The PDK used here is ASAP7 with modified .lib files: the timing, capacitance and power values were changed, while the .lef, .gds and wire RC files are unchanged. All results below are for the modified .lib, and differ from what the original PDK gives.

--- config.mk ---
export PLATFORM = asap7
export DESIGN_NAME = bids_round_sequencer_flat
export DESIGN_NICKNAME = d
export VERILOG_FILES = /design/src/rtl/bids_pkg.sv /design/src/rtl/bids_round_sequencer_if.sv /design/src/rtl/bids_seq_counter.sv /design/src/rtl/bids_round_sequencer.sv /design/src/flat_wrapper.sv
export SDC_FILE = /design/constraint.sdc
export NUM_CORES = 1
export LEC_CHECK = 0
export BC_NLDM_LIB_FILES = /design/modified/asap7sc7p5t_AO_RVT_FF_nldm_211120.lib /design/modified/asap7sc7p5t_INVBUF_RVT_FF_nldm_220122.lib /design/modified/asap7sc7p5t_OA_RVT_FF_nldm_211120.lib /design/modified/asap7sc7p5t_SIMPLE_RVT_FF_nldm_211120.lib /design/modified/asap7sc7p5t_SEQ_RVT_FF_nldm_220123.lib
export BUFFER_PORTS_ARGS = -buffer_cell BUFx2_ASAP7_75t_R
export CAP_MARGIN = 5
export CORE_AREA = 1 1 25 18
export CORNER = BC
export DETAILED_ROUTE_END_ITERATION = 7
export DIE_AREA = 0 0 26 19
export PLACE_DENSITY = 0.75
export SYNTH_ARGS = -nofsm -noshare
export SYNTH_HDL_FRONTEND = slang
export SYNTH_SLANG_ARGS = --single-unit
--- constraint.sdc ---
# times in ps, capacitances in fF
create_clock -name clk -period 400 [get_ports clk]
set_clock_uncertainty 15 [all_clocks]
set_input_delay 120 -clock clk [delete_from_list [all_inputs] [get_ports clk]]
set_output_delay 120 -clock clk [all_outputs]
set_load 0.5 [all_outputs]
--- src/rtl/bids_pkg.sv ---
// Shared definitions for the BIDS22 host-side round sequencer.
// Contents:
//   - controller opcodes (NoOperation .. BidCharge)
//   - controller error codes and the two sequencer-only codes
//   - the sequencer state enum
package bids_pkg;

  // Controller opcodes driven on C_op
  localparam logic [3:0] OP_NO_OPERATION = 4'd0;
  localparam logic [3:0] OP_UNLOCK       = 4'd1;
  localparam logic [3:0] OP_LOCK         = 4'd2;
  localparam logic [3:0] OP_LOAD_X       = 4'd3;
  localparam logic [3:0] OP_LOAD_Y       = 4'd4;
  localparam logic [3:0] OP_LOAD_Z       = 4'd5;
  localparam logic [3:0] OP_MASK         = 4'd6;
  localparam logic [3:0] OP_TIMER        = 4'd7;
  localparam logic [3:0] OP_BID_CHARGE   = 4'd8;

  // Controller error codes reported on ctl_err
  localparam logic [2:0] ERR_NONE     = 3'b000;
  localparam logic [2:0] ERR_BAD_KEY  = 3'b001;
  localparam logic [2:0] ERR_LOCKOUT  = 3'b010;
  localparam logic [2:0] ERR_BAD_OP   = 3'b011;
  localparam logic [2:0] ERR_FUNDS    = 3'b100;
  localparam logic [2:0] ERR_TIE      = 3'b101;

  // Codes only the sequencer produces
  localparam logic [2:0] SEQ_ERR_OP      = 3'b110;
  localparam logic [2:0] SEQ_ERR_TIMEOUT = 3'b111;

  typedef enum logic [3:0] {
    S_IDLE,
    S_UNLOCK,
    S_LOADX,
    S_LOADY,
    S_LOADZ,
    S_MASK,
    S_TIMER,
    S_COST,
    S_LOCK,
    S_START,
    S_WAIT,
    S_CAPTURE
  } seq_state_t;

endpackage

--- src/rtl/bids_round_sequencer_if.sv ---
// Host-side request/result bundle of the round sequencer.
// Signals:
//   req_valid/req_ready   request handshake
//   cfg_*                 round configuration carried with the request
//   res_valid/res_*       one-cycle result pulse
// Handshake: a request transfers on a rising clk edge where req_valid and
// req_ready are both high; the host keeps req_valid and cfg_* stable until
// then. res_valid is a single-cycle pulse with no back-pressure.
// Modports: master = host, slave = sequencer.
interface bids_round_sequencer_if #(
  parameter int ROUND_W = 16
);
  logic               req_valid;
  logic               req_ready;
  logic [31:0]        cfg_x_bal;
  logic [31:0]        cfg_y_bal;
  logic [31:0]        cfg_z_bal;
  logic [2:0]         cfg_mask;
  logic [31:0]        cfg_timer;
  logic [31:0]        cfg_cost;
  logic [31:0]        cfg_key;
  logic [ROUND_W-1:0] cfg_round_len;
  logic               res_valid;
  logic [2:0]         res_win;
  logic [31:0]        res_maxbid;
  logic [2:0]         res_err;

  modport master (
    output req_valid, cfg_x_bal, cfg_y_bal, cfg_z_bal, cfg_mask,
           cfg_timer, cfg_cost, cfg_key, cfg_round_len,
    input  req_ready, res_valid, res_win, res_maxbid, res_err
  );

  modport slave (
    input  req_valid, cfg_x_bal, cfg_y_bal, cfg_z_bal, cfg_mask,
           cfg_timer, cfg_cost, cfg_key, cfg_round_len,
    output req_ready, res_valid, res_win, res_maxbid, res_err
  );
endinterface

--- src/rtl/bids_seq_counter.sv ---
// Loadable down-counter used by the sequencer for the round length and,
// afterwards, for the roundOver watchdog.
// Ports:
//   clk, reset_n  clock, synchronous active-low reset
//   load          load load_val (has priority over dec)
//   load_val      value to load
//   dec           decrement by one, holds at zero
//   zero          count is zero
module bids_seq_counter #(
  parameter int W = 16
) (
  input  logic         clk,
  input  logic         reset_n,
  input  logic         load,
  input  logic [W-1:0] load_val,
  input  logic         dec,
  output logic         zero
);
  logic [W-1:0] count_q;

  always_ff @(posedge clk) begin
    if (!reset_n) begin
      count_q <= '0;
    end else if (load) begin
      count_q <= load_val;
    end else if (dec && (count_q != '0)) begin
      count_q <= count_q - W'(1);
    end
  end

  assign zero = (count_q == '0);
endmodule

--- src/rtl/bids_round_sequencer.sv ---
// Host-side sequencer for the BIDS22 auction controller. Takes one
// "run round" request and walks the controller through
// unlock -> load balances/mask/timer/cost -> lock -> round, then returns
// winner, maxBid and error status as a one-cycle result pulse.
// Ports:
//   clk, reset_n     clock, synchronous active-low reset
//   host             request/result bundle (slave modport)
//   C_op/C_data/C_start               controller command port
//   ctl_err/ctl_roundOver/ctl_maxBid/ctl_win  controller status
//   state_dbg, locked_dbg             FSM state and lock flag for observation
// Build option: define BIDS_SEQ_WATCHDOG_EN to give up on a round after
// TIMEOUT_CYC WAIT cycles without roundOver (result code 111).
module bids_round_sequencer
  import bids_pkg::*;
#(
  parameter int ROUND_W     = 16,
  parameter int TIMEOUT_CYC = 4
) (
  input  logic                         clk,
  input  logic                         reset_n,
  bids_round_sequencer_if.slave        host,
  output logic [3:0]                   C_op,
  output logic [31:0]                  C_data,
  output logic                         C_start,
  input  logic [2:0]                   ctl_err,
  input  logic                         ctl_roundOver,
  input  logic [31:0]                  ctl_maxBid,
  input  logic [2:0]                   ctl_win,
  output seq_state_t                   state_dbg,
  output logic                         locked_dbg
);
  seq_state_t state_q, state_d;

  // Registered request
  logic [31:0]        x_bal_q, y_bal_q, z_bal_q, timer_q, cost_q, cfg_key_q;
  logic [2:0]         mask_q;
  logic [ROUND_W-1:0] round_len_q;

  // Key currently programmed into the controller, and whether it is locked
  logic [31:0] key_q;
  logic        locked_q;

  // Abort bookkeeping: CAPTURE reports abort_err_q instead of controller data
  logic        abort_q;
  logic [2:0]  abort_err_q;

  logic        res_valid_q;
  logic [2:0]  res_win_q, res_err_q;
  logic [31:0] res_maxbid_q;

  logic               req_ready_int, accept, do_lock, abort_set;
  logic [2:0]         abort_code;
  logic               cnt_load, cnt_dec, cnt_zero;
  logic [ROUND_W-1:0] cnt_load_val;

  // Not ready while the result pulse is out, so req_ready trails res_valid.
  assign req_ready_int = reset_n && (state_q == S_IDLE) && !res_valid_q;

  bids_seq_counter #(.W(ROUND_W)) u_counter (
    .clk      (clk),
    .reset_n  (reset_n),
    .load     (cnt_load),
    .load_val (cnt_load_val),
    .dec      (cnt_dec),
    .zero     (cnt_zero)
  );

  always_comb begin
    state_d      = state_q;
    C_op         = OP_NO_OPERATION;
    C_data       = '0;
    C_start      = 1'b0;
    cnt_load     = 1'b0;
    cnt_load_val = '0;
    cnt_dec      = 1'b0;
    abort_set    = 1'b0;
    abort_code   = ERR_NONE;
    do_lock      = 1'b0;
    accept       = 1'b0;

    case (state_q)
      S_IDLE: begin
        if (host.req_valid && req_ready_int) begin
          accept  = 1'b1;
          state_d = locked_q ? S_UNLOCK : S_LOADX;
        end
      end
      S_UNLOCK: begin
        C_op   = OP_UNLOCK;
        C_data = key_q;
        if (ctl_err == ERR_BAD_KEY) begin
          state_d    = S_CAPTURE;
          abort_set  = 1'b1;
          abort_code = ERR_BAD_KEY;
        end else begin
          state_d = S_LOADX;
        end
      end
      S_LOADX: begin C_op = OP_LOAD_X;     C_data = x_bal_q;         state_d = S_LOADY; end
      S_LOADY: begin C_op = OP_LOAD_Y;     C_data = y_bal_q;         state_d = S_LOADZ; end
      S_LOADZ: begin C_op = OP_LOAD_Z;     C_data = z_bal_q;         state_d = S_MASK;  end
      S_MASK:  begin C_op = OP_MASK;       C_data = {29'b0, mask_q}; state_d = S_TIMER; end
      S_TIMER: begin C_op = OP_TIMER;      C_data = timer_q;         state_d = S_COST;  end
      S_COST:  begin C_op = OP_BID_CHARGE; C_data = cost_q;          state_d = S_LOCK;  end
      S_LOCK: begin
        C_op     = OP_LOCK;
        C_data   = cfg_key_q;
        do_lock  = 1'b1;
        cnt_load = 1'b1;
        // Counter exits START on zero, so load len-1; length 0 runs as 1.
        cnt_load_val = (round_len_q == '0) ? '0 : round_len_q - ROUND_W'(1);
        state_d  = S_START;
      end
      S_START: begin
        C_op    = OP_LOCK;
        C_data  = key_q;
        C_start = 1'b1;
        if (cnt_zero) begin
          state_d      = S_WAIT;
          cnt_load     = 1'b1;
          cnt_load_val = ROUND_W'(TIMEOUT_CYC - 1);
        end else begin
          cnt_dec = 1'b1;
        end
      end
      S_WAIT: begin
        C_op   = OP_LOCK;
        C_data = key_q;
        if (ctl_roundOver) begin
          state_d = S_CAPTURE;
        end
`ifdef BIDS_SEQ_WATCHDOG_EN
        else if (cnt_zero) begin
          state_d    = S_CAPTURE;
          abort_set  = 1'b1;
          abort_code = SEQ_ERR_TIMEOUT;
        end else begin
          cnt_dec = 1'b1;
        end
`endif
      end
      S_CAPTURE: begin
        // Lock with the current key returns the controller to Locked.
        C_op    = OP_LOCK;
        C_data  = key_q;
        state_d = S_IDLE;
      end
      default: state_d = S_IDLE;
    endcase

    // Any controller error on a configuration op abandons the round.
    if ((state_q inside {S_LOADX, S_LOADY, S_LOADZ, S_MASK, S_TIMER, S_COST}) &&
        (ctl_err != ERR_NONE)) begin
      state_d    = S_CAPTURE;
      abort_set  = 1'b1;
      abort_code = SEQ_ERR_OP;
    end
  end

  always_ff @(posedge clk) begin
    if (!reset_n) begin
      state_q      <= S_IDLE;
      x_bal_q      <= '0;
      y_bal_q      <= '0;
      z_bal_q      <= '0;
      mask_q       <= '0;
      timer_q      <= '0;
      cost_q       <= '0;
      cfg_key_q    <= '0;
      round_len_q  <= '0;
      key_q        <= '0;
      locked_q     <= 1'b0;
      abort_q      <= 1'b0;
      abort_err_q  <= ERR_NONE;
      res_valid_q  <= 1'b0;
      res_win_q    <= '0;
      res_maxbid_q <= '0;
      res_err_q    <= ERR_NONE;
    end else begin
      state_q <= state_d;
      if (accept) begin
        x_bal_q     <= host.cfg_x_bal;
        y_bal_q     <= host.cfg_y_bal;
        z_bal_q     <= host.cfg_z_bal;
        mask_q      <= host.cfg_mask;
        timer_q     <= host.cfg_timer;
        cost_q      <= host.cfg_cost;
        cfg_key_q   <= host.cfg_key;
        round_len_q <= host.cfg_round_len;
        abort_q     <= 1'b0;
        abort_err_q <= ERR_NONE;
      end
      if (abort_set) begin
        abort_q     <= 1'b1;
        abort_err_q <= abort_code;
      end
      if (do_lock) begin
        key_q    <= cfg_key_q;
        locked_q <= 1'b1;
      end
      res_valid_q <= (state_q == S_CAPTURE);
      if (state_q == S_CAPTURE) begin
        if (abort_q) begin
          res_win_q    <= '0;
          res_maxbid_q <= '0;
          res_err_q    <= abort_err_q;
        end else begin
          res_win_q    <= ctl_win;
          res_maxbid_q <= ctl_maxBid;
          res_err_q    <= ctl_err;
        end
      end
    end
  end

  assign host.req_ready  = req_ready_int;
  assign host.res_valid  = res_valid_q;
  assign host.res_win    = res_win_q;
  assign host.res_maxbid = res_maxbid_q;
  assign host.res_err    = res_err_q;
  assign state_dbg       = state_q;
  assign locked_dbg      = locked_q;
endmodule
--- src/flat_wrapper.sv ---
// flat-port wrapper written by rule: the top's interface ports become plain ports
module bids_round_sequencer_flat import bids_pkg::*;
#(
  parameter int ROUND_W     = 16,
  parameter int TIMEOUT_CYC = 4
)
  (clk, reset_n, C_op, C_data, C_start, ctl_err, ctl_roundOver, ctl_maxBid, ctl_win, state_dbg, locked_dbg, host_req_valid, host_cfg_x_bal, host_cfg_y_bal, host_cfg_z_bal, host_cfg_mask, host_cfg_timer, host_cfg_cost, host_cfg_key, host_cfg_round_len, host_req_ready, host_res_valid, host_res_win, host_res_maxbid, host_res_err);
  bids_round_sequencer_if #(.ROUND_W(ROUND_W)) host_i ();
  input  logic clk;
  input  logic reset_n;
  output logic [3:0] C_op;
  output logic [31:0] C_data;
  output logic C_start;
  input  logic [2:0] ctl_err;
  input  logic ctl_roundOver;
  input  logic [31:0] ctl_maxBid;
  input  logic [2:0] ctl_win;
  output seq_state_t state_dbg;
  output logic locked_dbg;
  input wire logic [$bits(host_i.req_valid)-1:0] host_req_valid;
  input wire logic [$bits(host_i.cfg_x_bal)-1:0] host_cfg_x_bal;
  input wire logic [$bits(host_i.cfg_y_bal)-1:0] host_cfg_y_bal;
  input wire logic [$bits(host_i.cfg_z_bal)-1:0] host_cfg_z_bal;
  input wire logic [$bits(host_i.cfg_mask)-1:0] host_cfg_mask;
  input wire logic [$bits(host_i.cfg_timer)-1:0] host_cfg_timer;
  input wire logic [$bits(host_i.cfg_cost)-1:0] host_cfg_cost;
  input wire logic [$bits(host_i.cfg_key)-1:0] host_cfg_key;
  input wire logic [$bits(host_i.cfg_round_len)-1:0] host_cfg_round_len;
  output wire logic [$bits(host_i.req_ready)-1:0] host_req_ready;
  output wire logic [$bits(host_i.res_valid)-1:0] host_res_valid;
  output wire logic [$bits(host_i.res_win)-1:0] host_res_win;
  output wire logic [$bits(host_i.res_maxbid)-1:0] host_res_maxbid;
  output wire logic [$bits(host_i.res_err)-1:0] host_res_err;
  assign host_i.req_valid = host_req_valid;
  assign host_i.cfg_x_bal = host_cfg_x_bal;
  assign host_i.cfg_y_bal = host_cfg_y_bal;
  assign host_i.cfg_z_bal = host_cfg_z_bal;
  assign host_i.cfg_mask = host_cfg_mask;
  assign host_i.cfg_timer = host_cfg_timer;
  assign host_i.cfg_cost = host_cfg_cost;
  assign host_i.cfg_key = host_cfg_key;
  assign host_i.cfg_round_len = host_cfg_round_len;
  assign host_req_ready = host_i.req_ready;
  assign host_res_valid = host_i.res_valid;
  assign host_res_win = host_i.res_win;
  assign host_res_maxbid = host_i.res_maxbid;
  assign host_res_err = host_i.res_err;
  bids_round_sequencer #(.ROUND_W(ROUND_W), .TIMEOUT_CYC(TIMEOUT_CYC)) u_core (.clk(clk), .reset_n(reset_n), .host(host_i), .C_op(C_op), .C_data(C_data), .C_start(C_start), .ctl_err(ctl_err), .ctl_roundOver(ctl_roundOver), .ctl_maxBid(ctl_maxBid), .ctl_win(ctl_win), .state_dbg(state_dbg), .locked_dbg(locked_dbg));
endmodule
--- asap7_excerpts/config.mk ---
# From asap7/config.mk (excerpt)
# A value set with ?= is a default, which the design's own settings replace.
export DONT_USE_CELLS          = *x1p*_ASAP7* *xp*_ASAP7*
export DONT_USE_CELLS          += SDF* ICG*
export PLACE_DENSITY ?= 0.60
export MIN_ROUTING_LAYER       ?= M2
export MIN_CLK_ROUTING_LAYER   ?= M4
export MAX_ROUTING_LAYER       ?= M7
--- asap7_excerpts/tech.lef ---
# From asap7/lef/asap7_tech_1x_201209.lef (excerpt)
LAYER M1
  TYPE ROUTING ;
  DIRECTION VERTICAL ;
  PITCH 0.036 ;
  WIDTH 0.018 ;
END M1
LAYER M2
  TYPE ROUTING ;
  DIRECTION HORIZONTAL ;
  WIDTH 0.018 ;
  PITCH 0.045 0.036 ;
END M2
LAYER M3
  TYPE ROUTING ;
  DIRECTION VERTICAL ;
  PITCH 0.036 ;
  WIDTH 0.018 ;
END M3
LAYER M4
  TYPE ROUTING ;
  DIRECTION HORIZONTAL ;
  PITCH 0.048 ;
  WIDTH 0.024 ;
END M4
LAYER M5
  TYPE ROUTING ;
  DIRECTION VERTICAL ;
  PITCH 0.048 ;
  WIDTH 0.024 ;
END M5
LAYER M6
  TYPE ROUTING ;
  DIRECTION HORIZONTAL ;
  PITCH 0.064 ;
  WIDTH 0.032 ;
END M6
LAYER M7
  TYPE ROUTING ;
  DIRECTION VERTICAL ;
  PITCH 0.064 ;
  WIDTH 0.032 ;
  TYPE ROUTING ;
  DIRECTION VERTICAL ;
END M7
# From asap7/lef/asap7sc7p5t_28_R_1x_220121a.lef (excerpt)
SITE asap7sc7p5t
  CLASS CORE ;
  SIZE 0.054 BY 0.270 ;
END asap7sc7p5t
--- asap7_excerpts/setRC.tcl ---
# From asap7/setRC.tcl (excerpt)
# kohm/um and fF/um, for estimates until the routed wires are extracted.
set_layer_rc -layer M2 -resistance 4.62311E-02 -capacitance 1.84542E-01
set_layer_rc -layer M3 -resistance 3.63251E-02 -capacitance 1.53955E-01
set_layer_rc -layer M4 -resistance 2.03083E-02 -capacitance 1.89434E-01
set_layer_rc -layer M5 -resistance 1.93005E-02 -capacitance 1.71593E-01
set_layer_rc -layer M6 -resistance 1.18619E-02 -capacitance 1.76146E-01
set_layer_rc -layer M7 -resistance 1.25311E-02 -capacitance 1.47030E-01
set_wire_rc -signal -resistance 3.23151E-02 -capacitance 1.73323E-01
set_wire_rc -clock -resistance 5.13971E-02 -capacitance 1.44549E-01
--- asap7_excerpts/modified/cells.lib ---
/* Modified .lib (not the original ASAP7 values) */
/* An excerpt, not the whole library; the values are the modified ones that the flow read. Cells:
   for some kinds of gate, the type with the most instances after synthesis of the first run. It
   also covers part of the worst setup path after layout of the first run. Some of that path's arcs
   have their delay table, with only the index points near the path's slews and loads. Of an arc's
   conditions, only those that set its delay on the path are kept. Further tables are examples, with
   their first few index points only. All files have the units and conditions of the first. Other
   cells, attributes and tables are omitted. */
/* /design/modified/asap7sc7p5t_AO_RVT_FF_nldm_211120.lib (modified) */
library (asap7sc7p5t_AO_RVT_FF_nldm_211120) {
  delay_model : table_lookup;
  capacitive_load_unit (1,ff);
  leakage_power_unit : "1pW";
  time_unit : "1ps";
  voltage_unit : "1V";
  nom_voltage : 0.77;
  lu_table_template (delay_template_7x7_x1) {
    variable_1 : input_net_transition;
    variable_2 : total_output_net_capacitance;
  }
  power_lut_template (power_template_7x7_x1) {
    variable_1 : input_transition_time;
    variable_2 : total_output_net_capacitance;
  }
  cell (AO21x1_ASAP7_75t_R) {
    area : 0.08748;
    leakage_power () {
      value : 70.533;
    }
    pin (Y) {
      direction : output;
      function : "(A1 * A2) + (B)";
      internal_power () {
        related_pin : "B";
        when : "(!A1 * !A2)";
        rise_power (power_template_7x7_x1) {
          index_1 ("5, 10, 20");
          index_2 ("0.72, 1.44, 2.88");
          values ( \
            "0.0996504, 0.104338, 0.108404", \
            "0.0948656, 0.0987232, 0.102931", \
            "0.092064, 0.0955608, 0.100005" \
          );
        }
      }
    }
    pin (A1) {
      direction : input;
      capacitance : 0.632408;
    }
    pin (A2) {
      direction : input;
      capacitance : 0.646856;
    }
    pin (B) {
      direction : input;
      capacitance : 0.647152;
    }
  }
  cell (AO21x2_ASAP7_75t_R) {
    area : 0.10206;
    pin (Y) {
      direction : output;
      function : "(A1 * A2) + (B)";
      timing () {
        related_pin : "B";
        timing_sense : positive_unate;
        timing_type : combinational;
        when : "(!A1 * A2)";
        cell_rise (delay_template_7x7_x1) {
          index_1 ("10, 20");
          index_2 ("5.76, 11.52");
          values ( \
            "19.3223, 26.9109", \
            "21.8907, 29.473" \
          );
        }
      }
    }
    pin (A1) {
      direction : input;
      capacitance : 0.632028;
    }
    pin (A2) {
      direction : input;
      capacitance : 0.648269;
    }
    pin (B) {
      direction : input;
      capacitance : 0.648527;
    }
  }
}
/* /design/modified/asap7sc7p5t_INVBUF_RVT_FF_nldm_220122.lib (modified) */
library (asap7sc7p5t_INVBUF_RVT_FF_nldm_211120) {
  lu_table_template (delay_template_7x7_x1) {
    variable_1 : input_net_transition;
    variable_2 : total_output_net_capacitance;
  }
  cell (BUFx2_ASAP7_75t_R) {
    area : 0.0729;
    leakage_power () {
      value : 62.6246;
    }
    pin (Y) {
      direction : output;
      function : "A";
    }
    pin (A) {
      direction : input;
      capacitance : 0.767466;
    }
  }
  cell (BUFx6f_ASAP7_75t_R) {
    area : 0.1458;
    pin (Y) {
      direction : output;
      function : "A";
      timing () {
        related_pin : "A";
        timing_sense : positive_unate;
        timing_type : combinational;
        cell_rise (delay_template_7x7_x1) {
          index_1 ("20, 40");
          index_2 ("5.76, 11.52");
          values ( \
            "19.8901, 23.3119", \
            "24.0098, 27.5173" \
          );
        }
      }
    }
    pin (A) {
      direction : input;
      capacitance : 1.7731;
    }
  }
  cell (INVx1_ASAP7_75t_R) {
    area : 0.04374;
    leakage_power () {
      value : 36.5301;
    }
    pin (Y) {
      direction : output;
      function : "!A";
      timing () {
        related_pin : "A";
        timing_sense : negative_unate;
        timing_type : combinational;
        cell_fall (delay_template_7x7_x1) {
          index_1 ("10, 20");
          index_2 ("0.72, 1.44, 2.88");
          values ( \
            "7.09252, 9.52405, 13.6436", \
            "8.92968, 12.1922, 17.2307" \
          );
        }
      }
    }
    pin (A) {
      direction : input;
      capacitance : 0.888831;
    }
  }
}
/* /design/modified/asap7sc7p5t_OA_RVT_FF_nldm_211120.lib (modified) */
library (asap7sc7p5t_OA_RVT_FF_nldm_211120) {
  lu_table_template (delay_template_7x7_x1) {
    variable_1 : input_net_transition;
    variable_2 : total_output_net_capacitance;
  }
  cell (OA222x2_ASAP7_75t_R) {
    area : 0.17496;
    pin (Y) {
      direction : output;
      function : "(A1 * B1 * C1) + (A1 * B1 * C2) + (A1 * B2 * C1) + (A1 * B2 * C2) + (A2 * B1 * C1) + (A2 * B1 * C2) + (A2 * B2 * C1) + (A2 * B2 * C2)";
      timing () {
        related_pin : "A2";
        timing_sense : positive_unate;
        timing_type : combinational;
        when : "(!A1 * !B1 * B2 * !C1 * C2)";
        cell_rise (delay_template_7x7_x1) {
          index_1 ("10, 20, 40");
          index_2 ("1.44, 2.88");
          values ( \
            "28.623, 32.0174", \
            "31.6006, 34.9853", \
            "37.6709, 41.0542" \
          );
        }
      }
    }
    pin (A1) {
      direction : input;
      capacitance : 0.881345;
    }
    pin (A2) {
      direction : input;
      capacitance : 0.822637;
    }
    pin (B1) {
      direction : input;
      capacitance : 0.820973;
    }
    pin (B2) {
      direction : input;
      capacitance : 0.759483;
    }
    pin (C1) {
      direction : input;
      capacitance : 0.825711;
    }
    pin (C2) {
      direction : input;
      capacitance : 0.780636;
    }
  }
  cell (OAI22x1_ASAP7_75t_R) {
    area : 0.1458;
    leakage_power () {
      value : 102.066;
    }
    pin (Y) {
      direction : output;
      function : "(!A1 * !A2) + (!B1 * !B2)";
    }
    pin (A1) {
      direction : input;
      capacitance : 1.61681;
    }
    pin (A2) {
      direction : input;
      capacitance : 1.80251;
    }
    pin (B1) {
      direction : input;
      capacitance : 1.49093;
    }
    pin (B2) {
      direction : input;
      capacitance : 1.6865;
    }
  }
}
/* /design/modified/asap7sc7p5t_SIMPLE_RVT_FF_nldm_211120.lib (modified) */
library (asap7sc7p5t_SIMPLE_RVT_FF_nldm_250407) {
  lu_table_template (delay_template_7x7) {
    variable_1 : input_net_transition;
    variable_2 : total_output_net_capacitance;
  }
  power_lut_template (power_template_7x7) {
    variable_1 : input_transition_time;
    variable_2 : total_output_net_capacitance;
  }
  cell (AND3x1_ASAP7_75t_R) {
    area : 0.08748;
    cell_leakage_power : 48.3617;
    leakage_power () {
      value : 48.3617;
    }
    pin (Y) {
      direction : output;
      function : "(A * B * C)";
      timing () {
        related_pin : "A";
        timing_sense : positive_unate;
        timing_type : combinational;
        cell_rise (delay_template_7x7) {
          index_1 ("5, 10");
          index_2 ("0.72, 1.44");
          values ( \
            "15.8741, 18.454", \
            "17.1396, 19.7052" \
          );
        }
      }
      internal_power () {
        related_pin : "C";
        rise_power (power_template_7x7) {
          index_1 ("5, 10");
          index_2 ("0.72, 1.44, 2.88");
          values ( \
            "0.438171, 0.45007, 0.464429", \
            "0.425251, 0.437022, 0.451426" \
          );
        }
      }
    }
    pin (A) {
      direction : input;
      capacitance : 0.725187;
    }
    pin (B) {
      direction : input;
      capacitance : 0.679816;
    }
    pin (C) {
      direction : input;
      capacitance : 0.716413;
    }
  }
  cell (NAND2x1_ASAP7_75t_R) {
    area : 0.08748;
    cell_leakage_power : 102.232;
    leakage_power () {
      value : 102.232;
    }
    pin (Y) {
      direction : output;
      function : "(!A) + (!B)";
    }
    pin (A) {
      direction : input;
      capacitance : 1.46741;
    }
    pin (B) {
      direction : input;
      capacitance : 1.46955;
    }
  }
  cell (NAND2x2_ASAP7_75t_R) {
    area : 0.1458;
    pin (Y) {
      direction : output;
      function : "(!A) + (!B)";
      timing () {
        related_pin : "A";
        timing_sense : negative_unate;
        timing_type : combinational;
        cell_fall (delay_template_7x7) {
          index_1 ("10, 20");
          index_2 ("2.88, 5.76");
          values ( \
            "9.62551, 13.169", \
            "11.2108, 15.2462" \
          );
        }
      }
    }
    pin (A) {
      direction : input;
      capacitance : 2.85476;
    }
    pin (B) {
      direction : input;
      capacitance : 3.02159;
    }
  }
  cell (NOR2x1_ASAP7_75t_R) {
    area : 0.08748;
    cell_leakage_power : 31.1936;
    leakage_power () {
      value : 31.1936;
    }
    pin (Y) {
      direction : output;
      function : "(!A * !B)";
      timing () {
        related_pin : "A";
        timing_sense : negative_unate;
        timing_type : combinational;
        cell_rise (delay_template_7x7) {
          index_1 ("5, 10, 20");
          index_2 ("0.72, 1.44");
          values ( \
            "9.47291, 12.1103", \
            "11.1745, 13.896", \
            "13.3666, 16.6115" \
          );
        }
      }
    }
    pin (A) {
      direction : input;
      capacitance : 1.47074;
    }
    pin (B) {
      direction : input;
      capacitance : 1.49066;
    }
  }
  cell (OR3x1_ASAP7_75t_R) {
    area : 0.08748;
    cell_leakage_power : 86.64;
    leakage_power () {
      value : 86.64;
    }
    pin (Y) {
      direction : output;
      function : "(A) + (B) + (C)";
      timing () {
        related_pin : "B";
        timing_sense : positive_unate;
        timing_type : combinational;
        cell_fall (delay_template_7x7) {
          index_1 ("5, 10");
          index_2 ("0.72, 1.44, 2.88");
          values ( \
            "18.2561, 20.6923, 24.7377", \
            "19.2611, 21.691, 25.7314" \
          );
        }
      }
    }
    pin (A) {
      direction : input;
      capacitance : 0.725601;
    }
    pin (B) {
      direction : input;
      capacitance : 0.680638;
    }
    pin (C) {
      direction : input;
      capacitance : 0.717357;
    }
  }
  cell (XNOR2x2_ASAP7_75t_R) {
    area : 0.16038;
    cell_leakage_power : 175.976;
    leakage_power () {
      value : 175.976;
    }
    pin (Y) {
      direction : output;
      function : "(A * B) + (!A * !B)";
      timing () {
        related_pin : "A";
        timing_sense : non_unate;
        timing_type : combinational;
        cell_rise (delay_template_7x7) {
          index_1 ("5, 10");
          index_2 ("1.44, 2.88, 5.76");
          values ( \
            "20.9427, 23.2327, 27.3442", \
            "22.1096, 24.4051, 28.5125" \
          );
        }
      }
    }
    pin (A) {
      direction : input;
      capacitance : 0.952371;
    }
    pin (B) {
      direction : input;
      capacitance : 0.892619;
    }
  }
}
/* /design/modified/asap7sc7p5t_SEQ_RVT_FF_nldm_220123.lib (modified) */
library (asap7sc7p5t_SEQ_RVT_FF_nldm_220123) {
  lu_table_template (delay_template_7x7) {
    variable_1 : input_net_transition;
    variable_2 : total_output_net_capacitance;
  }
  power_lut_template (passive_power_template_7x1) {
    variable_1 : input_transition_time;
  }
  cell (DFFHQNx1_ASAP7_75t_R) {
    area : 0.2916;
    leakage_power () {
      value : 122.065;
    }
    pin (QN) {
      direction : output;
      function : "IQN";
    }
    pin (CLK) {
      direction : input;
      capacitance : 0.657733;
      internal_power () {
        when : "(!D * !QN)";
        fall_power (passive_power_template_7x1) {
          index_1 ("5, 10");
          values ( \
            "0.686142, 0.680603" \
          );
        }
      }
    }
    pin (D) {
      direction : input;
      capacitance : 0.782901;
    }
    ff (IQN,IQNN) {
      clocked_on : "CLK";
      next_state : "!D";
    }
  }
  cell (DFFHQNx2_ASAP7_75t_R) {
    area : 0.30618;
    pin (QN) {
      direction : output;
      function : "IQN";
      timing () {
        related_pin : "CLK";
        timing_sense : non_unate;
        timing_type : rising_edge;
        cell_rise (delay_template_7x7) {
          index_1 ("10, 20, 40, 80");
          index_2 ("2.88, 5.76");
          values ( \
            "53.3016, 60.6374", \
            "56.3805, 63.6868", \
            "60.858, 68.1634", \
            "66.6125, 73.9222" \
          );
        }
      }
    }
    pin (CLK) {
      direction : input;
      capacitance : 0.657668;
    }
    pin (D) {
      direction : input;
      capacitance : 0.783157;
    }
    ff (IQN,IQNN) {
      clocked_on : "CLK";
      next_state : "!D";
    }
  }
}
# results with the modified .lib
Cells and area after synthesis of the first run, for the excerpt's cell types
- instances and area (cell ; number ; area of all instances (sq um)):
    DFFHQNx1 ; 306 ; 89.230
    INVx1 ; 305 ; 13.341
    AND3x1 ; 236 ; 20.645
    AO21x1 ; 227 ; 19.858
    BUFx2 ; 86 ; 6.269
    OAI22x1 ; 60 ; 8.748
    NAND2x1 ; 43 ; 3.762
    OR3x1 ; 42 ; 3.674
    OA222x2 ; 34 ; 5.949
    XNOR2x2 ; 21 ; 3.368
    BUFx6f ; 7 ; 1.021
    NOR2x1 ; 6 ; 0.525
    types not in the excerpt (23) ; 201 ; 22.424
    total ; 1574 ; 198.813

Cell delays on the worst setup path of the routed design of the first run
Extracted parasitics: loads include the wires, and delays are computed at the effective capacitance, not at the whole load.
- kind: register to output
- clock arrival at the launching flip-flop: 80.5 ps
- arcs (cell ; timing arc ; edges ; wire delay to the input (ps) ; slew at the input (ps) ; load capacitance (fF) ; cell delay (ps)):
    DFFHQNx2 ; CLK -> QN ; rise -> rise ; 0.0 ; 21.0 ; 3.76 ; 58.8
    BUFx6f ; A -> Y ; rise -> rise ; 0.2 ; 27.6 ; 6.37 ; 21.6
    NAND2x2 ; A -> Y ; rise -> fall ; 0.6 ; 12.3 ; 5.05 ; 12.4
    NAND2x1 ; B -> Y ; fall -> rise ; 0.9 ; 27.8 ; 0.71 ; 13.3
    AO21x2 ; B -> Y ; rise -> rise ; 0.1 ; 14.4 ; 6.62 ; 21.2
    BUFx12f ; A -> Y ; rise -> rise ; 0.5 ; 24.4 ; 18.64 ; 19.9
    OA222x2 ; A2 -> Y ; rise -> rise ; 10.9 ; 38.4 ; 0.96 ; 36.1
    INVx1 ; A -> Y ; rise -> fall ; 0.1 ; 10.8 ; 0.73 ; 7.3
    OR3x1 ; B -> Y ; fall -> fall ; 0.1 ; 8.0 ; 1.63 ; 21.7
    BUFx3 ; A -> Y ; fall -> fall ; 0.3 ; 12.7 ; 0.68 ; 16.1
- arrival: 322.4 ps
- required time: 265.0 ps
- setup slack: -57.4 ps

# results with the modified .lib
==> results of run 1 <==
==> synthesized netlist by cell type (all sizes together), types with 6 or more instances <==
library cell | count | share of area
BUF | 128 | 0.053
OA222 | 34 | 0.030
AO32 | 39 | 0.023
AND2 | 19 | 0.0087
OA211 | 45 | 0.026
AND4 | 9 | 0.0047
NAND2 | 43 | 0.019
OAI22 | 60 | 0.044
AND3 | 236 | 0.10
NOR2 | 6 | 0.0026
AOI21 | 8 | 0.0047
OR3 | 44 | 0.020
AO21 | 227 | 0.10
INV | 308 | 0.068
DFFHQN | 306 | 0.45
OR2 | 6 | 0.0026
OA21 | 9 | 0.0046
XNOR2 | 21 | 0.017
AO221 | 11 | 0.0081
==> final cells by class <==
class                   instances  area, um^2
clock buffers                  24        6.18
clock inverters                 1       0.321
fillers                      2039         168
inverters                     308        13.9
multi-input cells             832        85.9
flip-flops and latches        306        89.3
well taps                     124        3.62
repair buffers                399        33.4
==> how the worst max path moves through the flow <==
stage                             to                start  depth (start not counted)
final                      C_data[3]  u_core.state_dbg[1]                          9
after global routing       C_data[6]  u_core.state_dbg[1]                          9
after CTS                 C_data[22]  u_core.state_dbg[1]                          9
after detailed placement   C_data[6]  u_core.state_dbg[1]                          7
after global placement     C_data[3]  u_core.state_dbg[1]                          7
after floorplan           C_data[20]  u_core.state_dbg[3]                          7
==> power groups by stage <==
stage	registers [uW]	clock network [uW]	logic [uW]
detailed placement	1740	0	1460
CTS	1700	772	1540
global placement	1740	0	1450
floorplan	1710	0	1250
global route	1710	800	1620
finish	1700	767	1560
==> metal layers <==
| layer | vias up | wire length [um] | part of all wire |
|---|---|---|---|
| M7 | - | 0 | 0 |
| M6 | 0 | 0 | 0 |
| M5 | 0 | 322 | 0.063 |
| M4 | 264 | 596 | 0.12 |
| M3 | 1058 | 2340 | 0.46 |
| M2 | 8131 | 1820 | 0.36 |
| M1 | 5939 | - | - |
==> registers in the layout, summed over array words and instances, names as in the netlist, 2 cells and up <==
register,flops
u_core.cfg_key_q,32
u_core.cost_q,32
u_core.host.res_maxbid,32
u_core.key_q,32
u_core.timer_q,32
u_core.x_bal_q,32
u_core.y_bal_q,32
u_core.z_bal_q,32
u_core.round_len_q,16
u_core.u_counter.count_q,16
u_core.state_dbg,4
u_core.host.res_err,3
u_core.host.res_win,3
u_core.mask_q,3
u_core.abort_err_q,2
==> placed cells by master, fill, tap and decap left out, drive strengths merged, types with 11 or more instances in the layout <==
cell type,netlist,routed
BUF,128,423
AO221,11,11
DFFHQN,306,306
AND2,19,19
AO21,227,227
NAND2,43,43
AND3,236,236
OAI22,60,60
OA211,45,45
INV,308,308
AO32,39,39
XNOR2,21,21
OA222,34,34
OR3,44,44
==> cells by family (layout without fill, tap and decap cells) <==
family                    Yosys count  count (layout)  synth area share
AOI/OAI and AO/OA                 441             441             0.246
xor gates and xnor gates           21              21            0.0169
buffers and inverters             436             732             0.121
DFF                               306             306             0.449
and+or+nand+nor                   370             370             0.168
==> metrics by stage <==
step	hold WS [ps]	cell area [um^2]	TNS [ps]	power, uW	util
3_5_place_dp	34.8	221	0	3200	0.552
5_1_grt	27.6	233	-1991	4130	0.581
6_report	31.8	233	-1691	4020	0.581
2_1_floorplan	33.5	199	0	2960	-
4_1_cts	29.8	232	-1610	4010	0.579
3_3_place_gp	34.7	221	0	3190	0.552
==> what timing repair did <==
action | CTS | global route
gates cloned | 3 | 0
setup buffers | 18 | 7
gates resized for setup | 69 | 26
pin swaps | 15 | 9
setup endpoints to repair | 36 | 37
==> impl_metrics.toml, run 1 <==
[outcome]
status = "finished with violations"
violations = "negative setup slack"

[worst_setup_path]
reg2reg_depth = 9
start_kind = "flip-flop"
reg2reg_setup_slack_ps = 62
cp_max_fo = 16
rr_startpoint = "u_core.state_dbg[1]"
crit_slowest_cell = "DFFHQNx2"
slowest_delay_ps = 59
timing.critical_path.buf_inv = 4
cp.arrival_ps = 322
endpoint_kind = "output port"
path_class = "flip-flop to output port"
r2r-end = "u_core.u_counter.count_q[12]"
path_cells = "BUFx6f, NAND2x2, NAND2x1, AO21x2, BUFx12f, OA222x2, INVx1, OR3x1, BUFx3"
path_delay_family = "buffers and inverters"
worstPathRequired_ps = 265

[clock_network]
root_buffer = "BUFx8"
postCtsHoldBufs = 0
htreeDepth = 1
cts_sinks = 306
clkTransAtPathRegs_ps = 24
cts_buffer_depth = 3
clk_latency_ps = 81
cts_inserted_buffers = 15
tritoncts = "built"

[placement]
io_buffers = 334
place_congestion = 0.577
placedCellCount = 1942
pre_cts_ws_ps = 13.4
dp_hpwl_um = 3570

[sta]
rsz0062_at_grt = "yes"
relSlewSlack = 0.175
slew_violations = 0
worst_pin_slew_ps = 264
finalWorstSetupSlack_ps = -57.4
setup_violations = 33
hold_viol_final = 0
max_freq_ghz = 2.19
fin_crit_sh = 1.14
period_needed_ps = 457

[routing]
drc = 0
wl_um = 5080
wire_per_inst_um = 2.55
first_pass_iters = 4
drtIter0Drc = 522
viasPerCell = 7.72
ant_nets = 0
vias = 15400

[pwr]
p_seq_frac = 0.422
powerDensity_mw_per_mm2 = 17300
p_sw_uw = 1560
pwr-share-comb = 0.387
p_int_uw = 2460
clkPwrFrac = 0.191
p_leak_uw = 0.134
ir_drop_uv = 7750
swShare = 0.389

[floorplanning]
fp-row-count = 62
io_pins = 335
start_util = 0.496
die_h_um = 19
die_x_um = 26
die_area_um2 = 494
coreArea_um2 = 400

[min_path]
worstHoldPathCells = 2
hp-class = "input pin to flip-flop"
hp-start = "host_cfg_x_bal[6]"
hold_end = "u_core.x_bal_q[6]"

[global_routing]
grt.overflow.total = 0
gr-usage-m2 = 0.274
grt_max_degree = 116
globalRouteTotalUtil = 0.119
grt_pass1_wl_um = 7620
grt_pass1_vias = 14300
m3_usage = 0.230
grt_busiest_layer = "M2"
use_m4 = 0.0361

[synth]
syn_area_per_cell_um2 = 0.126
seq_area_frac_synth = 0.449
syn-num-nets = 1827
synth_flop_cell = "DFFHQNx1"
syn-instance-count = 1574
synth-seq-cells = 306
synth_cell_type_count = 35
synth_area_um2 = 199
synthArstFlopShare = 0
yosysWarnings = 1

[finish]
area_growth_pct = 17.0
antennaDiodeCount = 0
fin_cells = 1994
drive_above_1_share = 0.323
nets = 2115

[run]
cap_violations = 0
Power figures use the tool's default switching activity.
==> inputs of run 2 (changes only) <==
- SETUP_SLACK_MARGIN: default -> 10.0
# results with the modified .lib
==> impl_metrics.toml, run 2 (synthesis gave the netlist of run 1 again) <==
[placement]
dpl_cell_area_um2 = 221
place_congestion = 0.577
io_buffers = 334
dp_hpwl_um = 3570
placedCellCount = 1942
pre_cts_ws_ps = 13.4

[worst_setup_path]
rr_startpoint = "u_core.state_dbg[1]"
worstPathRequired_ps = 265
endpoint_kind = "output port"
reg2reg_setup_slack_ps = 62
start_kind = "flip-flop"
reg2reg_depth = 9
path_class = "flip-flop to output port"
setup.worst_path.end = "C_data[5]"
crit_path_start = "u_core.state_dbg[1]"
cp.arrival_ps = 320
cp_max_fo = 16
r2r-end = "u_core.u_counter.count_q[12]"

[routing]
m4_length_um = 601
drtIter0Drc = 536
m2_length_um = 1820
vias = 15500
wl_um = 5090
ant_nets = 0
first_pass_iters = 4
wire_per_inst_um = 2.55
viasPerCell = 7.74
drc = 0
route.m3.wl_um = 2350

[clock_network]
tritoncts = "built"
root_buffer = "BUFx8"
clkTransAtPathRegs_ps = 26
clk_latency_ps = 82
cts_buffer_depth = 3
cts_inserted_buffers = 15
cts_sinks = 306
htreeDepth = 1

[finish]
area_growth_pct = 17.4
nets = 2118
fillers = 2022
mostFrequentLayoutCell = "DFFHQNx1"
antennaDiodeCount = 0
fin_cells = 1997
postLayoutCellArea_um2 = 233
post-route-util = 0.583
final_cell_mix = "DFFHQNx1 (302), BUFx2 (299), INVx1 (281)"
drive_above_1_share = 0.325

[floorplanning]
fp-row-count = 62
die_area_um2 = 494
io_pins = 335
start_util = 0.496
die_h_um = 19
coreArea_um2 = 400
die_x_um = 26

[sta]
slew_violations = 0
worst_pin_slew_ps = 274
finalWorstSetupSlack_ps = -55.3
period_needed_ps = 455
max_freq_ghz = 2.20
fin_crit_sh = 1.14
rsz0062_at_grt = "yes"
setup_violations = 33
hold_viol_final = 0
relSlewSlack = 0.144

[outcome]
status = "finished with violations"
violations = "negative setup slack"

[global_routing]
globalRouteTotalUtil = 0.119
grt_max_degree = 116
grt_pass1_vias = 14400
grt.overflow.total = 0
grt_pass1_wl_um = 7650

[pwr]
ir_drop_uv = 7750
p_leak_uw = 0.135
powerDensity_mw_per_mm2 = 17300

[min_path]
hp-class = "input pin to flip-flop"

[run]
cap_violations = 0
## run 2: cell count changes in the layout (fill, tap and decap cells not counted), moves of 2 or more
| cell | delta |
|---|---|
| BUFx6f | +3 |
| BUFx2 | -3 |
| BUFx3 | +3 |
| AND2x4 | +2 |
| AND2x2 | -2 |
## run 2: how the worst min path moves through the flow
stage | cells past startpoint | to | from
after floorplan | 2 | u_core.u_counter.count_q[15] | u_core.u_counter.count_q[15]
after global placement | 2 | u_core.u_counter.count_q[15] | u_core.u_counter.count_q[15]
after detailed placement | 2 | u_core.u_counter.count_q[15] | u_core.u_counter.count_q[15]
after CTS | 2 | u_core.x_bal_q[6] | host_cfg_x_bal[6]
after global routing | 2 | u_core.timer_q[7] | host_cfg_timer[7]
final | 2 | u_core.x_bal_q[6] | host_cfg_x_bal[6]
## run 2: what timing repair did
action                     CTS  global route
pin swaps                   17            10
setup buffers               22             7
gates resized for setup     77            32
cloned                       3             0
hold buffers                 0             0
setup endpoints to repair   38            38
## run 2: worst max-delay path, stage by stage (launching register included)
cell	delay, ps
DFFHQNx2	59
BUFx6f	22
NAND2x2	11
NAND2x1	13
AO21x2	21
BUFx12f	20
OA222x2	38
INVx2	7
OR3x1	20
BUFx3	16
## run 2: layer usage
layer  up-vias  part of all wire  GRT usage
M1        5945                 -          -
M2        8157              0.36      0.276
M3        1090              0.46      0.232
M4         269              0.12     0.0361
M5           0             0.062     0.0414
M6           0                 0          0
M7           -                 0          0
## run 2: final cells by class
cell class | instances | area (um^2) | area share
Tap cell | 124 | 3.62 | 0.0155
Inverter | 308 | 13.9 | 0.0597
Clock inverter | 1 | 0.321 | 0.00137
Sequential cell | 306 | 89.3 | 0.382
Timing Repair Buffer | 402 | 34.0 | 0.146
Multi-Input combinational cell | 832 | 86.2 | 0.369
Clock buffer | 24 | 6.18 | 0.0265
## run 2: metrics by stage
stage               total power [uW]  hold slack [ps]  TNS [ps]
floorplan                       2960             33.5         0
global placement                3190             34.7         0
detailed placement              3200             34.8         0
CTS                             4020             29.8     -1617
global route                    4160             27.6     -1973
finish                          4050             31.0     -1633
## run 2: where the power goes
group / internal [uW] / switching, uW
registers: 1470 / 230
logic: 716 / 868
clock network: 289 / 478
total: 2470 / 1580
==> inputs of run 3 (changes only) <==
- GPL_TIMING_DRIVEN: default -> 0
# results with the modified .lib
==> impl_metrics.toml, run 3 (synthesis gave the netlist of run 1 again) <==
[worst_setup_path]
path_cells = "NAND2x2, BUFx6f, NAND2x1, AO21x2, BUFx6f, OA222x2, INVx2, OR3x1, BUFx3"
cp_common_cell = "BUFx6f"
crit_slowest_cell = "DFFHQNx2"
cp.arrival_ps = 326
endpoint_kind = "output port"
start_kind = "flip-flop"
r2r-end = "u_core.z_bal_q[25]"
rr_startpoint = "u_core.state_dbg[0]"
path_class = "flip-flop to output port"
slowest_delay_ps = 65
worstPathRequired_ps = 265
reg2reg_depth = 9
setup.worst_path.end = "C_data[30]"
crit_path_start = "u_core.state_dbg[0]"
cp_max_fo = 10
reg2reg_setup_slack_ps = 81

[routing]
route.m3.wl_um = 2410
m4_length_um = 845
vias = 16500
drtIter0Drc = 431
viasPerCell = 7.89
wl_um = 5710
first_pass_iters = 4
drc = 0
m2_length_um = 2080
ant_nets = 0
wire_per_inst_um = 2.74

[clock_network]
cts_buffer_depth = 3
clkTransAtPathRegs_ps = 34
clk_latency_ps = 84
htreeDepth = 1
cts_inserted_buffers = 15
cts_sinks = 306
root_buffer = "BUFx8"
tritoncts = "built"
postCtsHoldBufs = 0

[pwr]
powerDensity_mw_per_mm2 = 17100
ir_drop_uv = 7220
p_leak_uw = 0.139
design_power_total_uw = 4100

[finish]
area_growth_pct = 20.4
fin_cells = 2085
multiInputGateArea_um2 = 86.0
mostFrequentLayoutCell = "BUFx2"
seq_area_um2 = 89.3
final_cell_mix = "BUFx2 (380), DFFHQNx1 (303), INVx1 (279)"
nets = 2206
drive_above_1_share = 0.354
antennaDiodeCount = 0
postLayoutCellArea_um2 = 239
fillers = 2107

[sta]
rsz0062_at_grt = "yes"
finalWorstSetupSlack_ps = -60.7
period_needed_ps = 461
worst_pin_slew_ps = 68.9
hold_viol_final = 0
relSlewSlack = 0.785
setup_violations = 32
fin_crit_sh = 1.15
hold_slack_ps = 27.8
max_freq_ghz = 2.17
slew_violations = 0

[placement]
dpl_cell_area_um2 = 227
io_buffers = 334
dp_hpwl_um = 4340
pre_cts_ws_ps = -0.456
place_congestion = 0.596
placedCellCount = 2032

[outcome]
status = "finished with violations"
violations = "negative setup slack"

[global_routing]
globalRouteTotalUtil = 0.134
grt.overflow.total = 0
grt_pass1_wl_um = 8310
grt_pass1_vias = 15100
grt_max_degree = 29

[floorplanning]
io_pins = 335
die_h_um = 19
start_util = 0.496
fp-row-count = 62
coreArea_um2 = 400
die_x_um = 26
die_area_um2 = 494

[run]
cap_violations = 0

[min_path]
hp-class = "input pin to flip-flop"
-- run 3: cell types whose count changed in the layout (fill, tap and decap cells not counted), sizes merged --
cell     delta
BUF        +86
INV         +3
CKINVDC     -1
-- run 3: cell type report --
class / count / area share
repair buffers: 363 / 0.117
clock inverters: 3 / 0.00110
flip-flops and latches: 306 / 0.373
well taps: 124 / 0.0151
multi-input cells: 832 / 0.359
clock buffers: 22 / 0.0228
inverters: 308 / 0.0584
plain buffers: 127 / 0.0533
-- run 3: routing by layer --
| metal | up-vias | track usage | part of all wire |
|---|---|---|---|
| M7 | - | 0 | 0 |
| M6 | 0 | 0 | 0.00018 |
| M5 | 8 | 0.0503 | 0.066 |
| M4 | 262 | 0.0433 | 0.15 |
| M3 | 1465 | 0.241 | 0.42 |
| M2 | 8600 | 0.328 | 0.36 |
| M1 | 6121 | - | - |
-- run 3: worst max-delay path: cells and delay by family, from the launching register on --
| family | cells | cell delay, ps |
|---|---|---|
| buf+inv | 4 | 69 |
| flops | 1 | 65 |
| compound gates | 2 | 56 |
| simple gates | 3 | 47 |
-- run 3: stage by stage --
step                TNS (ps)   util
floorplan                  0      -
global placement           0  0.566
detailed placement    -0.461  0.566
CTS                    -1867  0.596
global route           -2032  0.598
finish                 -1795  0.598
-- run 3: worst min-delay path by stage --
stage	from	endpoint	slack (ps)	cells past startpoint
6_report	host_cfg_y_bal[10]	u_core.y_bal_q[10]	28	2
5_1_grt	host_cfg_timer[26]	u_core.timer_q[26]	29	2
4_1_cts	host_cfg_y_bal[4]	u_core.y_bal_q[4]	30	2
3_5_place_dp	u_core.u_counter.count_q[15]	u_core.u_counter.count_q[15]	35	2
3_3_place_gp	u_core.u_counter.count_q[15]	u_core.u_counter.count_q[15]	35	2
2_1_floorplan	u_core.u_counter.count_q[15]	u_core.u_counter.count_q[15]	33	2
-- run 3: what timing repair did --
item | 4_1_cts | 5_1_grt
cloned | 6 | 0
endpoints found under the setup margin | 37 | 36
setup buffers | 22 | 3
pin swaps | 11 | 6
gates resized for setup | 115 | 30
-- run 3: power breakdown --
group	switching (uW)	internal [uW]	total (uW)
sequential	226	1470	1690
clock	487	257	744
combinational	921	742	1660
total	1630	2470	4100
